### src/rtl/rf_writeback_pkg.sv
// Shared types for the register-bank write port: data/address widths and the
// late-result entry that is buffered until the write port is free.
package rf_writeback_pkg;

    localparam int XLEN   = 32;
    localparam int REG_AW = 5;
    localparam logic [REG_AW-1:0] REG_ZERO = 5'd0;

    typedef logic [REG_AW-1:0] reg_addr_t;
    typedef logic [XLEN-1:0]   xdata_t;

    typedef struct packed {
        reg_addr_t addr;
        xdata_t    data;
    } late_entry_t;

    // One-hot register mask; r0 is hard-wired and never represented.
    function automatic logic [XLEN-1:0] reg_mask(input reg_addr_t a);
        logic [XLEN-1:0] m;
        m = '0;
        if (a != REG_ZERO) m[a] = 1'b1;
        return m;
    endfunction

endpackage

### src/rtl/rf_writeback_if.sv
// Bundle of writeback, issue, late-result, decode-probe and bank-write signals.
// master = pipeline/long-latency side driving requests; slave = rf_writeback.
interface rf_writeback_if;
    import rf_writeback_pkg::*;

    logic      wb_wren;
    reg_addr_t wb_addr;
    xdata_t    wb_data;
    logic      iss_valid;
    reg_addr_t iss_addr;
    logic      lr_valid;
    reg_addr_t lr_addr;
    xdata_t    lr_data;
    logic      lr_ready;
    reg_addr_t rd_a_addr;
    reg_addr_t rd_b_addr;
    logic      hazard;
    logic      stall_req;
    logic      rf_wren;
    reg_addr_t rf_addr;
    xdata_t    rf_data;
    logic [XLEN-1:0] busy;

    modport master (
        output wb_wren, wb_addr, wb_data, iss_valid, iss_addr,
               lr_valid, lr_addr, lr_data, rd_a_addr, rd_b_addr,
        input  lr_ready, hazard, stall_req, rf_wren, rf_addr, rf_data, busy
    );

    modport slave (
        input  wb_wren, wb_addr, wb_data, iss_valid, iss_addr,
               lr_valid, lr_addr, lr_data, rd_a_addr, rd_b_addr,
        output lr_ready, hazard, stall_req, rf_wren, rf_addr, rf_data, busy
    );

endinterface

### src/rtl/rf_wb_fifo.sv
// In-order buffer of late results waiting for the bank write port.
// Head visible combinationally, 1-cycle push-to-pop; push ignored when full, pop ignored when empty.
module rf_wb_fifo
    import rf_writeback_pkg::*;
#(
    parameter int DEPTH = 2
) (
    input  logic        clock,
    input  logic        rst,
    input  logic        push,
    input  late_entry_t push_dat,
    input  logic        pop,
    output late_entry_t head_dat,
    output logic        full,
    output logic        empty
);

    localparam int PW = (DEPTH > 1) ? $clog2(DEPTH) : 1;
    localparam int CW = $clog2(DEPTH + 1);

    late_entry_t    mem_q [DEPTH];
    late_entry_t    mem_d [DEPTH];
    logic [PW-1:0]  wr_ptr_q, wr_ptr_d;
    logic [PW-1:0]  rd_ptr_q, rd_ptr_d;
    logic [CW-1:0]  cnt_q, cnt_d;
    logic           do_push, do_pop;

    assign full     = (cnt_q == CW'(DEPTH));
    assign empty    = (cnt_q == '0);
    assign do_push  = push && !full;
    assign do_pop   = pop && !empty;
    assign head_dat = mem_q[rd_ptr_q];

    // DEPTH is a power of two, so pointers wrap by plain overflow.
    always_comb begin
        mem_d    = mem_q;
        wr_ptr_d = wr_ptr_q;
        rd_ptr_d = rd_ptr_q;
        cnt_d    = cnt_q + CW'(do_push) - CW'(do_pop);
        if (do_push) begin
            mem_d[wr_ptr_q] = push_dat;
            wr_ptr_d        = wr_ptr_q + PW'(1);
        end
        if (do_pop) begin
            rd_ptr_d = rd_ptr_q + PW'(1);
        end
    end

    always_ff @(posedge clock) begin
        if (rst) begin
            wr_ptr_q <= '0;
            rd_ptr_q <= '0;
            cnt_q    <= '0;
        end else begin
            wr_ptr_q <= wr_ptr_d;
            rd_ptr_q <= rd_ptr_d;
            cnt_q    <= cnt_d;
        end
    end

    always_ff @(posedge clock) begin
        mem_q <= mem_d;
    end

endmodule

### src/rtl/rf_writeback.sv
// Single bank write port: pipeline writeback has priority, buffered late results fill idle slots.
// 1-cycle pipeline latency, >=2-cycle late latency; lr_ready drops and stall_req rises when buffer full.
module rf_writeback
    import rf_writeback_pkg::*;
#(
    parameter int DEPTH = 2
) (
    input  logic           clock,
    input  logic           rst,
    rf_writeback_if.slave  bus
);

    logic        wb_take;
    logic        pop;
    logic        push;
    logic        fifo_full;
    logic        fifo_empty;
    late_entry_t head;
    late_entry_t push_entry;

    logic            rf_wren_q, rf_wren_d;
    reg_addr_t       rf_addr_q, rf_addr_d;
    xdata_t          rf_data_q, rf_data_d;
    logic [XLEN-1:0] busy_q, busy_d;

    // A pipeline write to r0 is treated as a bubble so the buffer can drain.
    assign wb_take = bus.wb_wren && (bus.wb_addr != REG_ZERO);
    assign pop     = !wb_take && !fifo_empty;

    assign bus.lr_ready = !fifo_full && !rst;
    // r0 late results are handshaken but never stored.
    assign push         = bus.lr_valid && bus.lr_ready && (bus.lr_addr != REG_ZERO);
    assign push_entry   = '{addr: bus.lr_addr, data: bus.lr_data};

    rf_wb_fifo #(
        .DEPTH (DEPTH)
    ) u_fifo (
        .clock    (clock),
        .rst      (rst),
        .push     (push),
        .push_dat (push_entry),
        .pop      (pop),
        .head_dat (head),
        .full     (fifo_full),
        .empty    (fifo_empty)
    );

    always_comb begin
        rf_wren_d = 1'b0;
        rf_addr_d = rf_addr_q;
        rf_data_d = rf_data_q;
        if (wb_take) begin
            rf_wren_d = 1'b1;
            rf_addr_d = bus.wb_addr;
            rf_data_d = bus.wb_data;
        end else if (pop) begin
            rf_wren_d = 1'b1;
            rf_addr_d = head.addr;
            rf_data_d = head.data;
        end
    end

    // Clear then set, so a new issue survives a same-cycle commit to that register.
    always_comb begin
        busy_d = busy_q;
        if (pop)           busy_d = busy_d & ~reg_mask(head.addr);
        if (bus.iss_valid) busy_d = busy_d | reg_mask(bus.iss_addr);
    end

    always_ff @(posedge clock) begin
        if (rst) begin
            rf_wren_q <= 1'b0;
            rf_addr_q <= REG_ZERO;
            rf_data_q <= '0;
            busy_q    <= '0;
        end else begin
            rf_wren_q <= rf_wren_d;
            rf_addr_q <= rf_addr_d;
            rf_data_q <= rf_data_d;
            busy_q    <= busy_d;
        end
    end

    assign bus.rf_wren   = rf_wren_q;
    assign bus.rf_addr   = rf_addr_q;
    assign bus.rf_data   = rf_data_q;
    assign bus.busy      = busy_q;
    assign bus.stall_req = fifo_full;
    assign bus.hazard    = ((bus.rd_a_addr != REG_ZERO) && busy_q[bus.rd_a_addr]) ||
                           ((bus.rd_b_addr != REG_ZERO) && busy_q[bus.rd_b_addr]);

endmodule

### src/flat_wrapper.sv
// flat-port wrapper written by rule: the top's interface ports become plain ports
module rf_writeback_flat import rf_writeback_pkg::*;
#(
    parameter int DEPTH = 2
)
  (clock, rst, bus_wb_wren, bus_wb_addr, bus_wb_data, bus_iss_valid, bus_iss_addr, bus_lr_valid, bus_lr_addr, bus_lr_data, bus_rd_a_addr, bus_rd_b_addr, bus_lr_ready, bus_hazard, bus_stall_req, bus_rf_wren, bus_rf_addr, bus_rf_data, bus_busy);
  rf_writeback_if bus_i ();
  input  logic clock;
  input  logic rst;
  input wire logic [$bits(bus_i.wb_wren)-1:0] bus_wb_wren;
  input wire logic [$bits(bus_i.wb_addr)-1:0] bus_wb_addr;
  input wire logic [$bits(bus_i.wb_data)-1:0] bus_wb_data;
  input wire logic [$bits(bus_i.iss_valid)-1:0] bus_iss_valid;
  input wire logic [$bits(bus_i.iss_addr)-1:0] bus_iss_addr;
  input wire logic [$bits(bus_i.lr_valid)-1:0] bus_lr_valid;
  input wire logic [$bits(bus_i.lr_addr)-1:0] bus_lr_addr;
  input wire logic [$bits(bus_i.lr_data)-1:0] bus_lr_data;
  input wire logic [$bits(bus_i.rd_a_addr)-1:0] bus_rd_a_addr;
  input wire logic [$bits(bus_i.rd_b_addr)-1:0] bus_rd_b_addr;
  output wire logic [$bits(bus_i.lr_ready)-1:0] bus_lr_ready;
  output wire logic [$bits(bus_i.hazard)-1:0] bus_hazard;
  output wire logic [$bits(bus_i.stall_req)-1:0] bus_stall_req;
  output wire logic [$bits(bus_i.rf_wren)-1:0] bus_rf_wren;
  output wire logic [$bits(bus_i.rf_addr)-1:0] bus_rf_addr;
  output wire logic [$bits(bus_i.rf_data)-1:0] bus_rf_data;
  output wire logic [$bits(bus_i.busy)-1:0] bus_busy;
  assign bus_i.wb_wren = bus_wb_wren;
  assign bus_i.wb_addr = bus_wb_addr;
  assign bus_i.wb_data = bus_wb_data;
  assign bus_i.iss_valid = bus_iss_valid;
  assign bus_i.iss_addr = bus_iss_addr;
  assign bus_i.lr_valid = bus_lr_valid;
  assign bus_i.lr_addr = bus_lr_addr;
  assign bus_i.lr_data = bus_lr_data;
  assign bus_i.rd_a_addr = bus_rd_a_addr;
  assign bus_i.rd_b_addr = bus_rd_b_addr;
  assign bus_lr_ready = bus_i.lr_ready;
  assign bus_hazard = bus_i.hazard;
  assign bus_stall_req = bus_i.stall_req;
  assign bus_rf_wren = bus_i.rf_wren;
  assign bus_rf_addr = bus_i.rf_addr;
  assign bus_rf_data = bus_i.rf_data;
  assign bus_busy = bus_i.busy;
  rf_writeback #(.DEPTH(DEPTH)) u_core (.clock(clock), .rst(rst), .bus(bus_i));
endmodule
### config.mk
export PLATFORM = asap7
export DESIGN_NAME = rf_writeback_flat
export DESIGN_NICKNAME = d
export VERILOG_FILES = /design/src/rtl/rf_writeback_pkg.sv /design/src/rtl/rf_writeback_if.sv /design/src/rtl/rf_wb_fifo.sv /design/src/rtl/rf_writeback.sv /design/src/flat_wrapper.sv
export SDC_FILE = /design/constraint.sdc
export NUM_CORES = 1
export LEC_CHECK = 0
export ABC_AREA = 1
export BUFFER_PORTS_ARGS = -buffer_cell BUFx2_ASAP7_75t_R
export CORE_MARGIN = 1.2
export CORE_UTILIZATION = 50
export CORNER = WC
export CTS_BUF_LIST = BUFx16f_ASAP7_75t_R
export CTS_CLUSTER_DIAMETER = 20
export CTS_CLUSTER_SIZE = 8
export DETAILED_ROUTE_END_ITERATION = 10
export GPL_TIMING_DRIVEN = 0
export PLACE_DENSITY = 0.72
export SYNTH_ARGS = -nofsm -noshare
export SYNTH_HDL_FRONTEND = slang
export SYNTH_SLANG_ARGS = --single-unit
### constraint.sdc
# times in ps, capacitances in fF
create_clock -name clock -period 940 [get_ports clock]
set_clock_uncertainty 5 [all_clocks]
set_input_delay 47 -clock clock [delete_from_list [all_inputs] [get_ports clock]]
set_output_delay 47 -clock clock [all_outputs]
set_load 0.5 [all_outputs]
### asap7_excerpts/config.mk
# Excerpt of asap7/config.mk
# The design's config.mk overrides what is set with ?=.
export DONT_USE_CELLS          = *x1p*_ASAP7* *xp*_ASAP7*
export DONT_USE_CELLS          += SDF* ICG*
export IO_PLACER_H             ?= M4
export IO_PLACER_V             ?= M5
export MIN_ROUTING_LAYER       ?= M2
export MIN_CLK_ROUTING_LAYER   ?= M4
export MAX_ROUTING_LAYER       ?= M7
### asap7_excerpts/tech.lef
# Excerpt of asap7/lef/asap7_tech_1x_201209.lef
LAYER M1
  TYPE ROUTING ;
  DIRECTION VERTICAL ;
  PITCH 0.036 ;
  WIDTH 0.018 ;
END M1
LAYER M2
  TYPE ROUTING ;
  DIRECTION HORIZONTAL ;
  WIDTH 0.018 ;
  PITCH 0.045 0.036 ;
END M2
LAYER M3
  TYPE ROUTING ;
  DIRECTION VERTICAL ;
  PITCH 0.036 ;
  WIDTH 0.018 ;
END M3
LAYER M4
  TYPE ROUTING ;
  DIRECTION HORIZONTAL ;
  PITCH 0.048 ;
  WIDTH 0.024 ;
END M4
LAYER M5
  TYPE ROUTING ;
  DIRECTION VERTICAL ;
  PITCH 0.048 ;
  WIDTH 0.024 ;
END M5
LAYER M6
  TYPE ROUTING ;
  DIRECTION HORIZONTAL ;
  PITCH 0.064 ;
  WIDTH 0.032 ;
END M6
LAYER M7
  TYPE ROUTING ;
  DIRECTION VERTICAL ;
  PITCH 0.064 ;
  WIDTH 0.032 ;
  TYPE ROUTING ;
  DIRECTION VERTICAL ;
END M7
# Excerpt of asap7/lef/asap7sc7p5t_28_R_1x_220121a.lef
SITE asap7sc7p5t
  CLASS CORE ;
  SIZE 0.054 BY 0.270 ;
END asap7sc7p5t
### asap7_excerpts/setRC.tcl
# Excerpt of asap7/setRC.tcl
# Resistance in kohm and capacitance in fF, per um of wire. Final timing uses extracted values instead.
set_layer_rc -layer M2 -resistance 4.62311E-02 -capacitance 1.84542E-01
set_layer_rc -layer M3 -resistance 3.63251E-02 -capacitance 1.53955E-01
set_layer_rc -layer M4 -resistance 2.03083E-02 -capacitance 1.89434E-01
set_layer_rc -layer M5 -resistance 1.93005E-02 -capacitance 1.71593E-01
set_layer_rc -layer M6 -resistance 1.18619E-02 -capacitance 1.76146E-01
set_layer_rc -layer M7 -resistance 1.25311E-02 -capacitance 1.47030E-01
set_wire_rc -signal -resistance 3.23151E-02 -capacitance 1.73323E-01
set_wire_rc -clock -resistance 5.13971E-02 -capacitance 1.44549E-01
### asap7_excerpts/cells.lib
/* Excerpt of the cell library that the flow read, with its values unchanged. Cells: for some kinds
   of gate, the type with the most total area after synthesis of the first run. It also covers part
   of the worst setup path after synthesis of the first run. Some of that path's arcs have their
   delay table, in full. All files have the units and conditions of the first. Everything else is
   left out. */
/* asap7/lib/NLDM/asap7sc7p5t_AO_RVT_SS_nldm_211120.lib.gz */
library (asap7sc7p5t_AO_RVT_SS_nldm_211120) {
  delay_model : table_lookup;
  capacitive_load_unit (1,ff);
  leakage_power_unit : "1pW";
  time_unit : "1ps";
  voltage_unit : "1V";
  nom_temperature : 100;
  nom_voltage : 0.63;
  operating_conditions (PVT_0P63V_100C) {
    process : 1;
    temperature : 100;
    voltage : 0.63;
  }
  lu_table_template (delay_template_7x7_x1) {
    variable_1 : input_net_transition;
    variable_2 : total_output_net_capacitance;
  }
  cell (AO21x1_ASAP7_75t_R) {
    area : 0.08748;
    leakage_power () {
      value : 1595.57;
    }
    pin (Y) {
      direction : output;
      function : "(A1 * A2) + (B)";
    }
    pin (A1) {
      direction : input;
      capacitance : 0.514506;
    }
    pin (A2) {
      direction : input;
      capacitance : 0.528252;
    }
    pin (B) {
      direction : input;
      capacitance : 0.529141;
    }
  }
  cell (AOI21x1_ASAP7_75t_R) {
    area : 0.11664;
    pin (Y) {
      direction : output;
      function : "(!A1 * !B) + (!A2 * !B)";
      timing () {
        related_pin : "A2";
        timing_sense : negative_unate;
        timing_type : combinational;
        cell_fall (delay_template_7x7_x1) {
          index_1 ("5, 10, 20, 40, 80, 160, 320");
          index_2 ("0.36, 0.72, 1.44, 2.88, 5.76, 11.52, 23.04");
          values ( \
            "9.17228, 10.7989, 14.006, 20.3367, 32.9258, 58.0341, 108.189", \
            "10.5141, 12.1533, 15.3691, 21.7282, 34.3128, 59.4333, 109.574", \
            "12.8582, 14.7071, 18.0327, 24.4116, 37.0325, 62.1217, 112.219", \
            "16.4604, 18.6395, 22.541, 29.6529, 42.3561, 67.3066, 117.723", \
            "21.5378, 24.4208, 29.4276, 37.9724, 52.5828, 78.2096, 128.611", \
            "28.1903, 32.1549, 38.9554, 50.2978, 68.5591, 98.1396, 150.36", \
            "37.0893, 42.5144, 51.7831, 67.3349, 91.6053, 128.979, 189.995" \
          );
        }
      }
    }
    pin (A1) {
      direction : input;
      capacitance : 1.02945;
    }
    pin (A2) {
      direction : input;
      capacitance : 0.885352;
    }
    pin (B) {
      direction : input;
      capacitance : 1.06635;
    }
  }
}
/* asap7/lib/NLDM/asap7sc7p5t_INVBUF_RVT_SS_nldm_220122.lib.gz */
library (asap7sc7p5t_INVBUF_RVT_SS_nldm_211120) {
  lu_table_template (delay_template_7x7_x1) {
    variable_1 : input_net_transition;
    variable_2 : total_output_net_capacitance;
  }
  cell (BUFx6f_ASAP7_75t_R) {
    area : 0.1458;
    pin (Y) {
      direction : output;
      function : "A";
      timing () {
        related_pin : "A";
        timing_sense : positive_unate;
        timing_type : combinational;
        cell_fall (delay_template_7x7_x1) {
          index_1 ("5, 10, 20, 40, 80, 160, 320");
          index_2 ("2.88, 5.76, 11.52, 23.04, 46.08, 92.16, 184.32");
          values ( \
            "23.4347, 26.8166, 32.4494, 42.4492, 61.4884, 99.0754, 174.014", \
            "25.3251, 28.6431, 34.2268, 44.2316, 63.2571, 100.827, 175.808", \
            "28.8082, 32.1925, 37.8381, 47.8333, 66.8814, 104.484, 179.415", \
            "35.6888, 39.0962, 44.7122, 54.6717, 73.7153, 111.175, 186.126", \
            "45.8207, 49.4843, 55.4354, 65.6246, 84.6795, 122.125, 197.015", \
            "59.1864, 63.2342, 69.599, 80.1976, 99.4632, 136.81, 211.456", \
            "76.2117, 80.7925, 87.8708, 99.0524, 118.571, 156.154, 230.7" \
          );
        }
      }
    }
    pin (A) {
      direction : input;
      capacitance : 1.11924;
    }
  }
}
/* asap7/lib/NLDM/asap7sc7p5t_OA_RVT_SS_nldm_211120.lib.gz */
library (asap7sc7p5t_OA_RVT_SS_nldm_211120) {
  cell (OAI21x1_ASAP7_75t_R) {
    area : 0.11664;
    leakage_power () {
      value : 1909.21;
    }
    pin (Y) {
      direction : output;
      function : "(!A1 * !A2) + (!B)";
    }
    pin (A1) {
      direction : input;
      capacitance : 1.02824;
    }
    pin (A2) {
      direction : input;
      capacitance : 0.874367;
    }
    pin (B) {
      direction : input;
      capacitance : 1.16756;
    }
  }
}
/* asap7/lib/NLDM/asap7sc7p5t_SEQ_RVT_SS_nldm_220123.lib */
library (asap7sc7p5t_SEQ_RVT_SS_nldm_220123) {
  lu_table_template (delay_template_7x7) {
    variable_1 : input_net_transition;
    variable_2 : total_output_net_capacitance;
  }
  cell (DFFHQNx1_ASAP7_75t_R) {
    area : 0.2916;
    leakage_power () {
      value : 3148.24;
    }
    pin (QN) {
      direction : output;
      function : "IQN";
      timing () {
        related_pin : "CLK";
        timing_sense : non_unate;
        timing_type : rising_edge;
        cell_fall (delay_template_7x7) {
          index_1 ("5, 10, 20, 40, 80, 160, 320");
          index_2 ("0.72, 1.44, 2.88, 5.76, 11.52, 23.04, 46.08");
          values ( \
            "68.9433, 77.2515, 90.3294, 109.369, 140.568, 197.644, 309.42", \
            "70.7562, 79.0601, 92.1511, 111.196, 142.39, 199.458, 311.233", \
            "74.375, 82.6789, 95.7604, 114.813, 145.952, 203.077, 314.854", \
            "81.2066, 89.5065, 102.591, 121.647, 152.842, 209.916, 321.694", \
            "91.8459, 100.137, 113.216, 132.27, 163.476, 220.554, 332.333", \
            "106.723, 115.02, 128.135, 147.19, 178.431, 235.508, 347.295", \
            "127.73, 135.986, 149.019, 168.13, 199.333, 256.593, 368.331" \
          );
        }
      }
    }
    pin (CLK) {
      direction : input;
      capacitance : 0.446638;
    }
    pin (D) {
      direction : input;
      capacitance : 0.524726;
    }
    ff (IQN,IQNN) {
      clocked_on : "CLK";
      next_state : "!D";
    }
  }
}
/* asap7/lib/NLDM/asap7sc7p5t_SIMPLE_RVT_SS_nldm_211120.lib.gz */
library (asap7sc7p5t_SIMPLE_RVT_SS_nldm_211120) {
  cell (NAND2x1_ASAP7_75t_R) {
    area : 0.08748;
    leakage_power () {
      value : 1019.9;
    }
    pin (Y) {
      direction : output;
      function : "(!A) + (!B)";
    }
    pin (A) {
      direction : input;
      capacitance : 0.924899;
    }
    pin (B) {
      direction : input;
      capacitance : 0.924444;
    }
  }
  cell (NOR2x1_ASAP7_75t_R) {
    area : 0.08748;
    leakage_power () {
      value : 1352.53;
    }
    pin (Y) {
      direction : output;
      function : "(!A * !B)";
    }
    pin (A) {
      direction : input;
      capacitance : 0.940205;
    }
    pin (B) {
      direction : input;
      capacitance : 0.955654;
    }
  }
}
=== Word level (Yosys, flattened, before mapping) ===
Index checks and enable logic that the tools add are counted.
W data, S select, Z words.

* Word-level logic and storage cells: 81
* Output and inout port bits: 73
* Register bits after elaboration: 148

* Bitwise gates (word level): 5
* Mux-type cells: 26
* Equality and inequality tests: 1
* Add/subtract/negate cells: 4
* Reduce and logical (&&, ||, !) cells: 25
* Order comparisons: 9

{| class="wikitable"
|+ Operators by type and width
! kind !! count
|-
| $mux W32 || 8
|-
| $mux W37 || 4
|-
| $bwmux W74 || 1
|-
| $demux W37 S1 || 1
|-
| $and A32 B32 Y32 || 1
|-
| $not A32 Y32 || 1
|-
| $or A32 B32 Y32 || 1
|-
| $reduce_bool A5 Y1 || 6
|-
| $lt A5 B6 Y1 const B || 4
|-
| $logic_and A1 B1 Y1 || 12
|-
| $bmux W1 S5 || 2
|-
| $demux W1 S5 || 2
|-
| $ge A5 B1 Y1 const B || 2
|-
| $mux W5 || 2
|-
| $mux W1 || 6
|-
| $ge A2 B2 Y1 const B || 2
|-
| $logic_not A1 Y1 || 4
|-
| $not A1 Y2 || 2
|-
| $add A1 B1 Y1 const B || 2
|-
| $add A2 B1 Y2 || 1
|-
| $eq A2 B2 Y1 const B || 1
|-
| $logic_not A2 Y1 || 1
|-
| $lt A2 B1 Y1 const B || 1
|-
| $reduce_bool A2 Y1 || 1
|-
| other kinds (2) || 2
|}

=== Longest topological paths before layout ===
Gate-level depths: netlist of the first run.

* Depth after elaboration: 15
* Mapped depth: 10
* Mapped depth without buffers: 9

=== Hierarchy ===
Synthesis of the first run repeated with hierarchy kept, for this count alone.

* Cells, all modules: 1,027
* Area total of the unflattened synthesis: 121.553 µm²

{| class="wikitable"
|+ Modules (own cells, without submodules)
! module !! times used !! cells an instance !! area an instance (µm²) !! seq. area each (µm²)
|-
| rf_writeback || 1 || 630 || 71.384 || 20.120
|-
| rf_wb_fifo || 1 || 397 || 50.170 || 22.745
|}

=== Least setup slack after synthesis of the first run ===
No wires, ideal clock.

* Path kind: flip-flop to flip-flop
* Start point: register u_core.u_fifo.cnt_q[1]
* End point: register u_core.u_fifo.mem_q[10] in the netlist's numbering
* Cell stages (with the launch flop): 11
* Setup time: 29.0 ps
* Clock period less this slack: 394.9 ps
* Data arrival time: 361.0 ps
* Setup slack: 545.1 ps
* Cells stage by stage: DFFHQNx1 -> INVx1 -> AOI21x1 -> NAND2x2 -> INVx2 -> NAND2x2 -> NOR2x2 -> BUFx6f -> BUFx12f -> NOR2x1 -> AO21x1

* Cells in the longest elaborated chain, start to end: 6

{| class="wikitable"
|+ RTL lines
! item !! RTL line !! RTL
|-
| start: declaration || rf_wb_fifo.sv:25 || <nowiki>logic [CW-1:0] cnt_q, cnt_d;</nowiki>
|-
| start signal: assignment || rf_wb_fifo.sv:57 || <nowiki>cnt_q <= cnt_d;</nowiki>
|-
| $eq A2 B2 Y1 || rf_wb_fifo.sv:28 || <nowiki>assign full = (cnt_q == CW'(DEPTH));</nowiki>
|-
| $logic_not A1 Y1 || rf_writeback.sv:30 || <nowiki>assign bus.lr_ready = !fifo_full && !rst;</nowiki>
|-
| $logic_and A1 B1 Y1 || rf_writeback.sv:30 ||
|-
| net bus_lr_ready || flat_wrapper.sv:20 || <nowiki>output wire logic [$bits(bus_i.lr_ready)-1:0] bus_lr_ready;</nowiki>
|-
| $logic_and A1 B1 Y1 (2 in a row) || rf_writeback.sv:32 || <nowiki>assign push = bus.lr_valid && bus.lr_ready && (bus.lr_addr != REG_ZERO);</nowiki>
|-
| $logic_and A1 B1 Y1 || rf_wb_fifo.sv:30 || <nowiki>assign do_push = push && !full;</nowiki>
|-
| end signal: assignment || rf_wb_fifo.sv:62 || <nowiki>mem_q <= mem_d;</nowiki>
|-
| end: declaration || rf_wb_fifo.sv:21 || <nowiki>late_entry_t mem_q [DEPTH];</nowiki>
|}

The timed path passes the listed nets, and every way through them passes these cells.
A chain may end at the register's enable or synchronous reset.

=== Final worst setup path of the first run ===
* Start point: input port bus_rd_a_addr[0]
* End point: output port bus_hazard

* Cells in the longest elaborated chain, start to end: 4
* Elaborated cells on any way between the ends: 5

{| class="wikitable"
|+ RTL lines
! item !! RTL line !! RTL
|-
| start: declaration || flat_wrapper.sv:18 || <nowiki>input wire logic [$bits(bus_i.rd_a_addr)-1:0] bus_rd_a_addr;</nowiki>
|-
| $bmux W1 S5 || rf_writeback.sv:89 || <nowiki>assign bus.hazard = ((bus.rd_a_addr != REG_ZERO) && busy_q[bus.rd_a_addr]) ||</nowiki>
|-
| $mux W1 (implied by the code) || rf_writeback.sv:89 ||
|-
| $logic_and A1 B1 Y1 * || rf_writeback.sv:89 ||
|-
| $logic_or A1 B1 Y1 * || rf_writeback.sv:89 ||
|-
| end: declaration || flat_wrapper.sv:21 || <nowiki>output wire logic [$bits(bus_i.hazard)-1:0] bus_hazard;</nowiki>
|}

Every way passes the cells marked *; elsewhere a longest branch is shown, timed or not. The select of a mux whose other input is x is not followed.

=== Use of the excerpt's cells after synthesis of the first run ===
{| class="wikitable"
|+ Cells by type
! cell !! count !! area of all instances (µm²)
|-
| DFFHQNx1 || 147 || 42.865
|-
| NOR2x1 || 182 || 15.921
|-
| AO21x1 || 101 || 8.835
|-
| AOI21x1 || 73 || 8.515
|-
| OAI21x1 || 64 || 7.465
|-
| NAND2x1 || 83 || 7.261
|-
| BUFx6f || 3 || 0.437
|-
| types not in the excerpt (18) || 300 || 24.290
|-
| total || 953 || 115.590
|}

=== Worst setup path after synthesis of the first run, arc by arc ===
No wires, ideal clock.

* Path kind: flip-flop to flip-flop
* Launch clock arrival: 0.0 ps

{| class="wikitable"
|+ Arc by arc
! cell !! pins !! transitions !! input transition (ps) !! output load (fF) !! cell delay (ps)
|-
| DFFHQNx1 || CLK to QN || rise to fall || 0.0 || 3.08 || 89.8
|-
| INVx1 || A to Y || fall to rise || 56.8 || 2.05 || 35.7
|-
| AOI21x1 || A2 to Y || rise to fall || 43.7 || 2.41 || 28.1
|-
| NAND2x2 || B to Y || fall to rise || 43.0 || 2.02 || 26.5
|-
| INVx2 || A to Y || rise to fall || 29.0 || 2.84 || 19.4
|-
| NAND2x2 || B to Y || fall to rise || 20.4 || 3.97 || 26.3
|-
| NOR2x2 || B to Y || rise to fall || 42.9 || 1.62 || 22.0
|-
| BUFx6f || A to Y || fall to fall || 29.0 || 12.10 || 41.4
|-
| BUFx12f || A to Y || fall to fall || 27.6 || 9.54 || 34.0
|-
| NOR2x1 || B to Y || fall to rise || 16.4 || 0.53 || 14.1
|-
| AO21x1 || B to Y || rise to rise || 20.4 || 0.52 || 23.8
|}

* Data arrival time: 361.0 ps
* Data required time: 906.0 ps
* Setup slack: 545.1 ps

==> summary.md, run 1 <==
| Metric | Value |
|---|---|
| CTS Sinks | 147 |
| Worst hold slack | 5.43 ps |
| Die Y | 17.6 µm |
| Max-Slew Margin vs Limit | 0.449 |
| DRT antenna net count | 0 |
| Die area | 310 µm² |
| N_diodes | 0 |
| Top post-synthesis cells by area | DFFHQNx1 (37%), NOR2x1 (14%), AO21x1 (7.6%) |
| Area of the mapped netlist | 116 µm² |
| Synth area leader | DFFHQNx1 |
| Inserted Clock Buffers | 17 |
| CTS tree | done |
| Clock Path Buffers | 2 |
| Arr. time, crit path | 390 ps |
| PostCTS Resize Cnt | 0 |
| Final Cycle Share | 0.470 |
| Setup violations, final | 0 |
| Placed Area | 130 µm² |
| Design area | 141 µm² |
| Die Span X | 17.6 µm |
| Switching Fraction | 0.290 |
| Worst Max-Slew Pin Slew | 176 ps |
| M2 Wirelength | 983 µm |
| Post-synth cell types | 25 |
| Setup TNS | 0 ps |
| Yosys warning total | 1 |
| Internal power | 0.405 mW |
| Commonest non-fill, non-tap cell in the layout | BUFx2 |
| Pwr per Cell Area | 4080 mW/mm² |
| DR iter-0 viols | 139 |
| Clock power frac | 0.312 |
| Setup Buffers After CTS | 0 |
| Ports | 167 |
| Status | complete, no violations |
| M4 WL | 228 µm |
| Leak pwr | 1750 nW |
| P&R area growth vs syn | 21.7% |
| FF-to-FF setup slack | 504 ps |
| Core area | 225 µm² |
| Synth top area share | 0.371 |
| Worst-Skew Late Latency | 83 ps |
| Final std cells w/o fill | 1,296 |
| Synthesized netlist cell count | 953 |
| Crit path time final | 442 ps |
| Share of layout cells above drive strength 1 | 0.314 |
| Worst r2r path cells | 7 |
| Routability cong. | 0.578 |
| Clock root cell | BUFx16f |
| Pwr Total | 0.573 mW |
| Yosys reg bits | 147 |
| Most frequent cells in the layout | BUFx2 (245), NOR2x1 (182), DFFHQNx1 (147) |
| Max Cap Viol | 0 |
| Total global-route track usage | 0.106 |
| Post-Route Utilization | 0.626 |
| Setup crit end kind | primary output |
| Length of the first detailed-routing pass in iterations | 4 |
| Total Wirelength | 2690 µm |
| Hold path cells | 2 |
| Largest net degree at the start of global routing | 17 |
| VDD IR max | 1.57 mV |
| Via count of the first global-routing pass | 8,235 |
| Crit path max fanout | 10 |
| Clock transition at the registers of the reported paths | 16 ps |
| H-tree levels | 4 |
| Final worst setup slack | 498 ps |
| Drt wl/cell | 2.07 µm |
| DP Wirelength | 2170 µm |
| Final count of pins violating max slew | 0 |
| Combinational share of power | 0.277 |
| Site row count | 55 |
| Vias | 8,611 |
| Crit path required time | 888 ps |
| Worst setup path class | input port to primary output |
| Setup crit start kind | input port |
| Highest clock rate | 2260 MHz |
| WL M3 | 1350 µm |
| Grt ovf | 0 |
| Via density | 6.64 |
| Worst hold-check path type | input port to register |
| Mean Syn Cell Area | 0.121 µm² |
| DP Cell Count | 1,223 |
| RSZ-0062 raised after global routing | no |
| Mapped Nets | 1,047 |
| Dpl ws | 499 ps |
| Post-synthesis sequential area ratio | 0.371 |
| Final Hold Violating Endpoints | 0 |
| Psw | 0.166 mW |
| Port Buf Inserts | 160 |
| Residual DRC | 0 |
| Nets | 1,269 |
| Sequential power share | 0.411 |
| Initial Utilization | 0.515 |
| Global-route wire length before repair | 4110 µm |
-- power groups by stage --
stage	combinational (mW)	clock [mW]	sequential (mW)
floorplan	0.127	0	0.237
global placement	0.155	0	0.239
detailed placement	0.156	0	0.239
CTS	0.159	0.180	0.236
global route	0.167	0.184	0.238
finish	0.159	0.179	0.236
-- flip-flops by register name (all words and copies together) (netlist names) --
register and count:
u_core.u_fifo.mem_q 74, u_core.bus.rf_data 32, u_core.bus.busy 31, u_core.bus.rf_addr 5
u_core.u_fifo.cnt_q 2, u_core.bus.rf_wren 1, u_core.u_fifo.rd_ptr_q 1, u_core.u_fifo.wr_ptr_q 1
-- final timing paths --
path / start / to
setup / recovery: bus_rd_a_addr[0] / bus_hazard
hold / removal: bus_lr_addr[3] / u_core.u_fifo.mem_q[72]
hold reg to reg: u_core.u_fifo.mem_q[13] / u_core.u_fifo.mem_q[13]
setup reg to reg: u_core.u_fifo.cnt_q[0] / u_core.bus.busy[17]
-- synthesized netlist by cell type, drive strengths merged --
| cell type | n |
|---|---|
| BUF | 59 |
| OR3 | 2 |
| OA21 | 55 |
| NAND2 | 85 |
| AOI22 | 8 |
| AO22 | 13 |
| AO21 | 101 |
| NOR2 | 183 |
| TIELO | 1 |
| NOR3 | 1 |
| AND3 | 32 |
| DFFHQN | 147 |
| AND2 | 6 |
| INV | 106 |
| AOI21 | 73 |
| OR2 | 14 |
| NAND3 | 3 |
| OAI21 | 64 |
-- critical path: stages --
cell and delay (ps):
BUFx2 37, INVx2 43, BUFx2 76, NOR2x1 32, OAI21x1 27, AOI21x1 24, NOR2x1 20, AOI21x1 19
NOR2x1 19, NAND2x1 14, BUFx2 28
-- layer usage --
layer / track usage / up-vias / part of all wire
M3: 0.225 / 444 / 0.50
M1: - / 3518 / -
M4: 0.0285 / 122 / 0.085
M7: 0 / - / 0
M6: 0 / 0 / 0
M5: 0.0339 / 0 / 0.046
M2: 0.227 / 4527 / 0.37
-- layout make-up --
class / instances / area [µm²]
plain buffers: 59 / 5.60
clock buffers: 20 / 6.42
clock inverters: 10 / 0.627
fillers: 1279 / 83.9
inverters: 106 / 4.68
multi-input cells: 640 / 62.4
flip-flops and latches: 147 / 42.9
well taps: 110 / 3.21
tie cells: 1 / 0.0437
repair buffers: 203 / 14.8
-- cell families (layout without fill, tap and decap cells) --
logic type | after synthesis | after routing | share of synthesized area
compound gates | 314 | 314 | 0.288
buf+inv | 165 | 398 | 0.0889
flops | 147 | 147 | 0.371
other cells | 1 | 1 | 0.000378
simple gates | 326 | 326 | 0.252
-- timing repair --
item                                   4_1_cts  5_1_grt
hold buffers                                42        1
endpoints found under the hold margin       75        1
setup endpoints to repair                    0        0
(Power assumes the default switching activity.)
==> run 2: changes to the inputs <==
==> constraint.sdc (replaced) <==
# times in ps, capacitances in fF
create_clock -name clock -period 440 [get_ports clock]
set_clock_uncertainty 5 [all_clocks]
set_input_delay 22 -clock clock [delete_from_list [all_inputs] [get_ports clock]]
set_output_delay 22 -clock clock [all_outputs]
set_load 0.5 [all_outputs]
==> summary.md, run 2 (synthesis gave the netlist of run 1 again) <==
| Metric | Value |
|---|---|
| Residual DRC | 0 |
| Vias | 8,811 |
| Post-Route Utilization | 0.644 |
| Final Hold Violating Endpoints | 0 |
| N_diodes | 0 |
| M4 WL | 239 µm |
| Clock Path Buffers | 2 |
| Switching Fraction | 0.292 |
| M4 global-route usage | 0.0282 |
| H-tree levels | 4 |
| Clock root cell | BUFx16f |
| DP Wirelength | 2170 µm |
| VDD IR max | 3.73 mV |
| Die area | 310 µm² |
| Worst hold-check path type | input port to register |
| Status | complete, no violations |
| Die Y | 17.6 µm |
| DR iter-0 viols | 152 |
| Commonest non-fill, non-tap cell in the layout | BUFx2 |
| DRT antenna net count | 0 |
| Crit path time final | 423 ps |
| Combinational share of power | 0.282 |
| Drt wl/cell | 2.03 µm |
| Crit path max fanout | 10 |
| Biggest register | u_core.u_fifo.mem_q |
| Site row count | 55 |
| Largest net degree at the start of global routing | 17 |
| Share of layout cells above drive strength 1 | 0.345 |
| Initial Utilization | 0.515 |
| Dpl ws | 7.63 ps |
| Setup crit start kind | register |
| Max Cap Viol | 0 |
| Final count of pins violating max slew | 0 |
| Max-Slew Margin vs Limit | 0.451 |
| Setup TNS | 0 ps |
| Clock power frac | 0.310 |
| Pwr per Cell Area | 8530 mW/mm² |
| Worst-Skew Late Latency | 83 ps |
| Total Wirelength | 2720 µm |
| Arr. time, crit path | 472 ps |
| Setup crit end kind | register |
| Internal power | 0.871 mW |
| CTS tree | done |
| Total global-route track usage | 0.107 |
| Design area | 145 µm² |
| Inserted Clock Buffers | 17 |
| Routability cong. | 0.578 |
| Final worst setup slack | 17.2 ps |
| Leak pwr | 1800 nW |
| Die Span X | 17.6 µm |
| Port Buf Inserts | 160 |
| Worst setup path class | register to register |
| Grt ovf | 0 |
| Clock transition at the registers of the reported paths | 16 ps |
| Via count of the first global-routing pass | 8,480 |
| GRT busiest layer | M3 |
| Max reg flops | 74 |
| M2 usage | 0.227 |
| P&R area growth vs syn | 25.0% |
| Length of the first detailed-routing pass in iterations | 4 |
| Ports | 167 |
| Psw | 0.360 mW |
| Worst Max-Slew Pin Slew | 176 ps |
| Setup violations, final | 0 |
| Nets | 1,318 |
| Core area | 225 µm² |
| M2 Wirelength | 976 µm |
| WL M3 | 1380 µm |
| Highest clock rate | 2370 MHz |
| Global-route wire length before repair | 4170 µm |
| CTS Sinks | 147 |
| Crit path required time | 490 ps |
| Final Cycle Share | 0.961 |
| Most frequent cells in the layout | BUFx2 (293), NOR2x1 (181), DFFHQNx1 (147) |
| Via density | 6.55 |
| M3 Use GR | 0.230 |
| RSZ-0062 raised after global routing | no |
| Placed Area | 130 µm² |
| Sequential power share | 0.408 |
-- run 2: final cells by class --
class	count	area, µm²
buffer	59	5.61
clock buffer	20	6.42
timing repair buffer	252	18.4
tap	110	3.21
inverter	106	4.68
multi-input combinational	640	62.7
tie	1	0.0437
fill	1261	80.0
sequential	147	42.9
clock inverter	10	0.627
-- run 2: routing by layer --
metal / up-vias / part of all wire
M4: 123 / 0.088
M7: - / 0
M1: 3616 / -
M6: 0 / 0
M5: 0 / 0.046
M2: 4621 / 0.36
M3: 451 / 0.51
-- run 2: final timing paths --
| check | to | slack (ps) | cells past startpoint | from |
|---|---|---|---|---|
| setup / recovery | u_core.bus.busy[7] | 17 | 7 | u_core.u_fifo.rd_ptr_q |
| hold / removal | u_core.u_fifo.mem_q[73] | 2 | 3 | bus_lr_addr[4] |
| setup reg to reg | u_core.bus.busy[7] | 17 | 7 | u_core.u_fifo.rd_ptr_q |
| hold reg to reg | u_core.u_fifo.mem_q[13] | 98 | 2 | u_core.u_fifo.mem_q[13] |
-- run 2: power by group through the flow --
stage	clock [mW]	sequential (mW)	combinational [mW]
2_1_floorplan	0	0.506	0.271
3_3_place_gp	0	0.510	0.331
3_5_place_dp	0	0.510	0.333
4_1_cts	0.384	0.503	0.344
5_1_grt	0.394	0.508	0.366
6_report	0.383	0.503	0.348
-- run 2: per-stage QoR --
stage	power [mW]	std cells	hold slack (ps)
after floorplan	0.777	953	27.3
final	1.23	1345	1.56
after global routing	1.27	1345	0.170
after detailed placement	0.843	1223	57.4
after global placement	0.841	1223	57.0
after CTS	1.23	1340	0.101
-- run 2: critical path, stage by stage, from the launching register on --
cell and delay, ps:
DFFHQNx1 77, BUFx2 58, NOR2x1 29, AO21x1 47
AND3x1 63, NAND2x1 64, OAI21x1 28, AOI21x1 23
-- run 2: what timing repair did --
item / 4_1_cts / 5_1_grt
hold buffers: 87 / 3
hold endpoints to repair: 86 / 3
endpoints found under the setup margin: 0 / 51
setup buffers: 0 / 2
resized for setup: 0 / 6
==> run 3: changes to the inputs <==
--- a/config.mk
+++ b/config.mk
@@ -8,14 +8,14 @@
 export ABC_AREA = 1
 export BUFFER_PORTS_ARGS = -buffer_cell BUFx2_ASAP7_75t_R
 export CORE_MARGIN = 1.2
-export CORE_UTILIZATION = 50
+export CORE_UTILIZATION = 26
 export CORNER = WC
 export CTS_BUF_LIST = BUFx16f_ASAP7_75t_R
 export CTS_CLUSTER_DIAMETER = 20
 export CTS_CLUSTER_SIZE = 8
 export DETAILED_ROUTE_END_ITERATION = 10
 export GPL_TIMING_DRIVEN = 0
-export PLACE_DENSITY = 0.72
+export PLACE_DENSITY = 0.43
 export SYNTH_ARGS = -nofsm -noshare
 export SYNTH_HDL_FRONTEND = slang
 export SYNTH_SLANG_ARGS = --single-unit
==> summary.md, run 3 (synthesis gave the netlist of run 1 again) <==
| Metric | Value |
|---|---|
| Final Hold Violating Endpoints | 0 |
| Initial Utilization | 0.265 |
| Crit-path cells | AND2x2, INVx1, NAND2x2, NOR2x2, NAND2x1, OAI21x1, AOI21x1 |
| Setup TNS | 0 ps |
| Site row count | 77 |
| Setup crit end kind | register |
| Port Buf Inserts | 160 |
| Combinational share of power | 0.283 |
| Worst Max-Slew Pin Slew | 177 ps |
| Clock transition at the registers of the reported paths | 17 ps |
| VDD IR max | 3.56 mV |
| Largest net degree at the start of global routing | 17 |
| Global-route wire length before repair | 4970 µm |
| CTS Sinks | 147 |
| Ports | 167 |
| Leak pwr | 1810 nW |
| Crit path max fanout | 5 |
| Die Y | 23.5 µm |
| Worst-Skew Late Latency | 85 ps |
| Crit path time final | 417 ps |
| Internal power | 0.876 mW |
| Core area | 437 µm² |
| Die Span X | 23.5 µm |
| Length of the first detailed-routing pass in iterations | 3 |
| RSZ-0062 raised after global routing | no |
| Most frequent cells in the layout | BUFx2 (300), NOR2x1 (180), DFFHQNx1 (147) |
| Die area | 552 µm² |
| Inserted Clock Buffers | 17 |
| H-tree levels | 4 |
| N_diodes | 0 |
| Clock Path Buffers | 2 |
| DRT antenna net count | 0 |
| Final count of pins violating max slew | 0 |
| Clock root cell | BUFx16f |
| Worst r2r path cells | 7 |
| Worst hold-check path type | input port to register |
| Crit path required time | 490 ps |
| Residual DRC | 0 |
| Via density | 6.32 |
| Hold path cells | 4 |
| Total global-route track usage | 0.0735 |
| Highest clock rate | 2400 MHz |
| Bufs and invs on worst path | 1 |
| Vias | 8,848 |
| Arr. time, crit path | 467 ps |
| DR iter-0 viols | 101 |
| Worst r2r src | u_core.u_fifo.cnt_q[0] |
| Sequential power share | 0.401 |
| Setup violations, final | 0 |
| Worst setup path class | register to register |
| Share of layout cells above drive strength 1 | 0.356 |
| Commonest non-fill, non-tap cell in the layout | BUFx2 |
| Routability cong. | 0.541 |
| FF-to-FF setup slack | 23 ps |
| Max reg flops | 74 |
| Total Wirelength | 3370 µm |
| Status | complete, no violations |
| RR Endpoint | u_core.bus.busy[25] |
| Fillcell total | 2,249 |
| Biggest register | u_core.u_fifo.mem_q |
| Worst path max stage delay | 102 ps |
| DP Wirelength | 2660 µm |
| Clock power frac | 0.316 |
| Nets | 1,327 |
| Switching Fraction | 0.300 |
| Grt ovf | 0 |
| P&R area growth vs syn | 27.3% |
| Pwr per Cell Area | 8520 mW/mm² |
| Setup crit start kind | register |
| Worst-path cell with the longest stage delay | DFFHQNx1 |
| Max Cap Viol | 0 |
| Final Cycle Share | 0.947 |
| Psw | 0.376 mW |
| Via count of the first global-routing pass | 8,441 |
| CP top delay family | simple AND/OR/NAND/NOR gates |
| Drt wl/cell | 2.40 µm |
| CTS tree | done |
| WHS Endpoint | u_core.bus.rf_addr[2] |
| Min-Delay Startpoint | bus_wb_addr[2] |
| Pwr Total | 1.25 mW |
| Max-Slew Margin vs Limit | 0.447 |
-- run 3: layer usage --
metal  wire [µm]  vias to the layer above  part of all wire  global-route usage
M1             -                     3636                 -                   -
M2          1410                     4755              0.42               0.163
M3          1650                      350              0.49               0.152
M4           195                      107             0.058              0.0221
M5           107                        0             0.032              0.0188
M6             0                        0                 0                   0
M7             0                        -                 0                   0
-- run 3: how the worst max path moves through the flow --
stage / startpoint / slack (ps) / end / cells past startpoint
6_report: u_core.u_fifo.cnt_q[0] / 23 / u_core.bus.busy[25] / 7
4_1_cts: u_core.u_fifo.rd_ptr_q / -9 / u_core.bus.busy[13] / 9
5_1_grt: u_core.bus.busy[6] / 2 / bus_hazard / 9
2_1_floorplan: u_core.u_fifo.cnt_q[1] / 45 / u_core.u_fifo.mem_q[10] / 10
3_5_place_dp: u_core.u_fifo.cnt_q[0] / -16 / u_core.bus.busy[25] / 7
3_3_place_gp: u_core.u_fifo.cnt_q[0] / -13 / u_core.bus.busy[25] / 7
-- run 3: cell type report --
cell class / count / area (µm²) / area share
multi-input cells: 640 / 62.9 / 0.428
flip-flops and latches: 147 / 42.9 / 0.291
repair buffers: 261 / 19.0 / 0.129
clock buffers: 20 / 6.42 / 0.0436
plain buffers: 59 / 5.64 / 0.0383
inverters: 106 / 4.69 / 0.0319
well taps: 154 / 4.49 / 0.0305
clock inverters: 12 / 1.08 / 0.00733
tie cells: 1 / 0.0437 / 0.000297
-- run 3: power groups by stage --
stage,logic (mW),clock network (mW),registers [mW]
after detailed placement,0.340,0,0.511
after global placement,0.340,0,0.511
after CTS,0.354,0.402,0.503
after global routing,0.377,0.413,0.507
after floorplan,0.271,0,0.506
final,0.355,0.396,0.502
-- run 3: worst register-to-register path, delay by kind of cell, from the launching register on --
family,cells,stage delay [ps]
DFF,1,102
and+or+nand+nor,4,200
buffers and inverters,1,31
AOI/OAI and AO/OA,2,51
-- run 3: what timing repair did --
action                                  in CTS  in global routing
endpoints found under the setup margin      17                 62
setup buffers                                0                  2
hold buffers                                98                  1
gates resized for setup                      2                 12
endpoints found under the hold margin       97                  1
pin swaps                                    0                  2
-- run 3: metrics by stage --
step / utilization / hold slack (ps) / cell area [µm²] / instances / setup WS (ps)
3_5_place_dp: 0.302 / 56.4 / 132 / 1267 / -16.5
2_1_floorplan: - / 27.3 / 116 / 953 / 45.1
4_1_cts: 0.335 / 0.207 / 147 / 1397 / -9.19
6_report: 0.337 / 3.49 / 147 / 1400 / 23.3
3_3_place_gp: 0.302 / 56.7 / 132 / 1267 / -12.9
5_1_grt: 0.337 / 1.47 / 147 / 1400 / 1.60
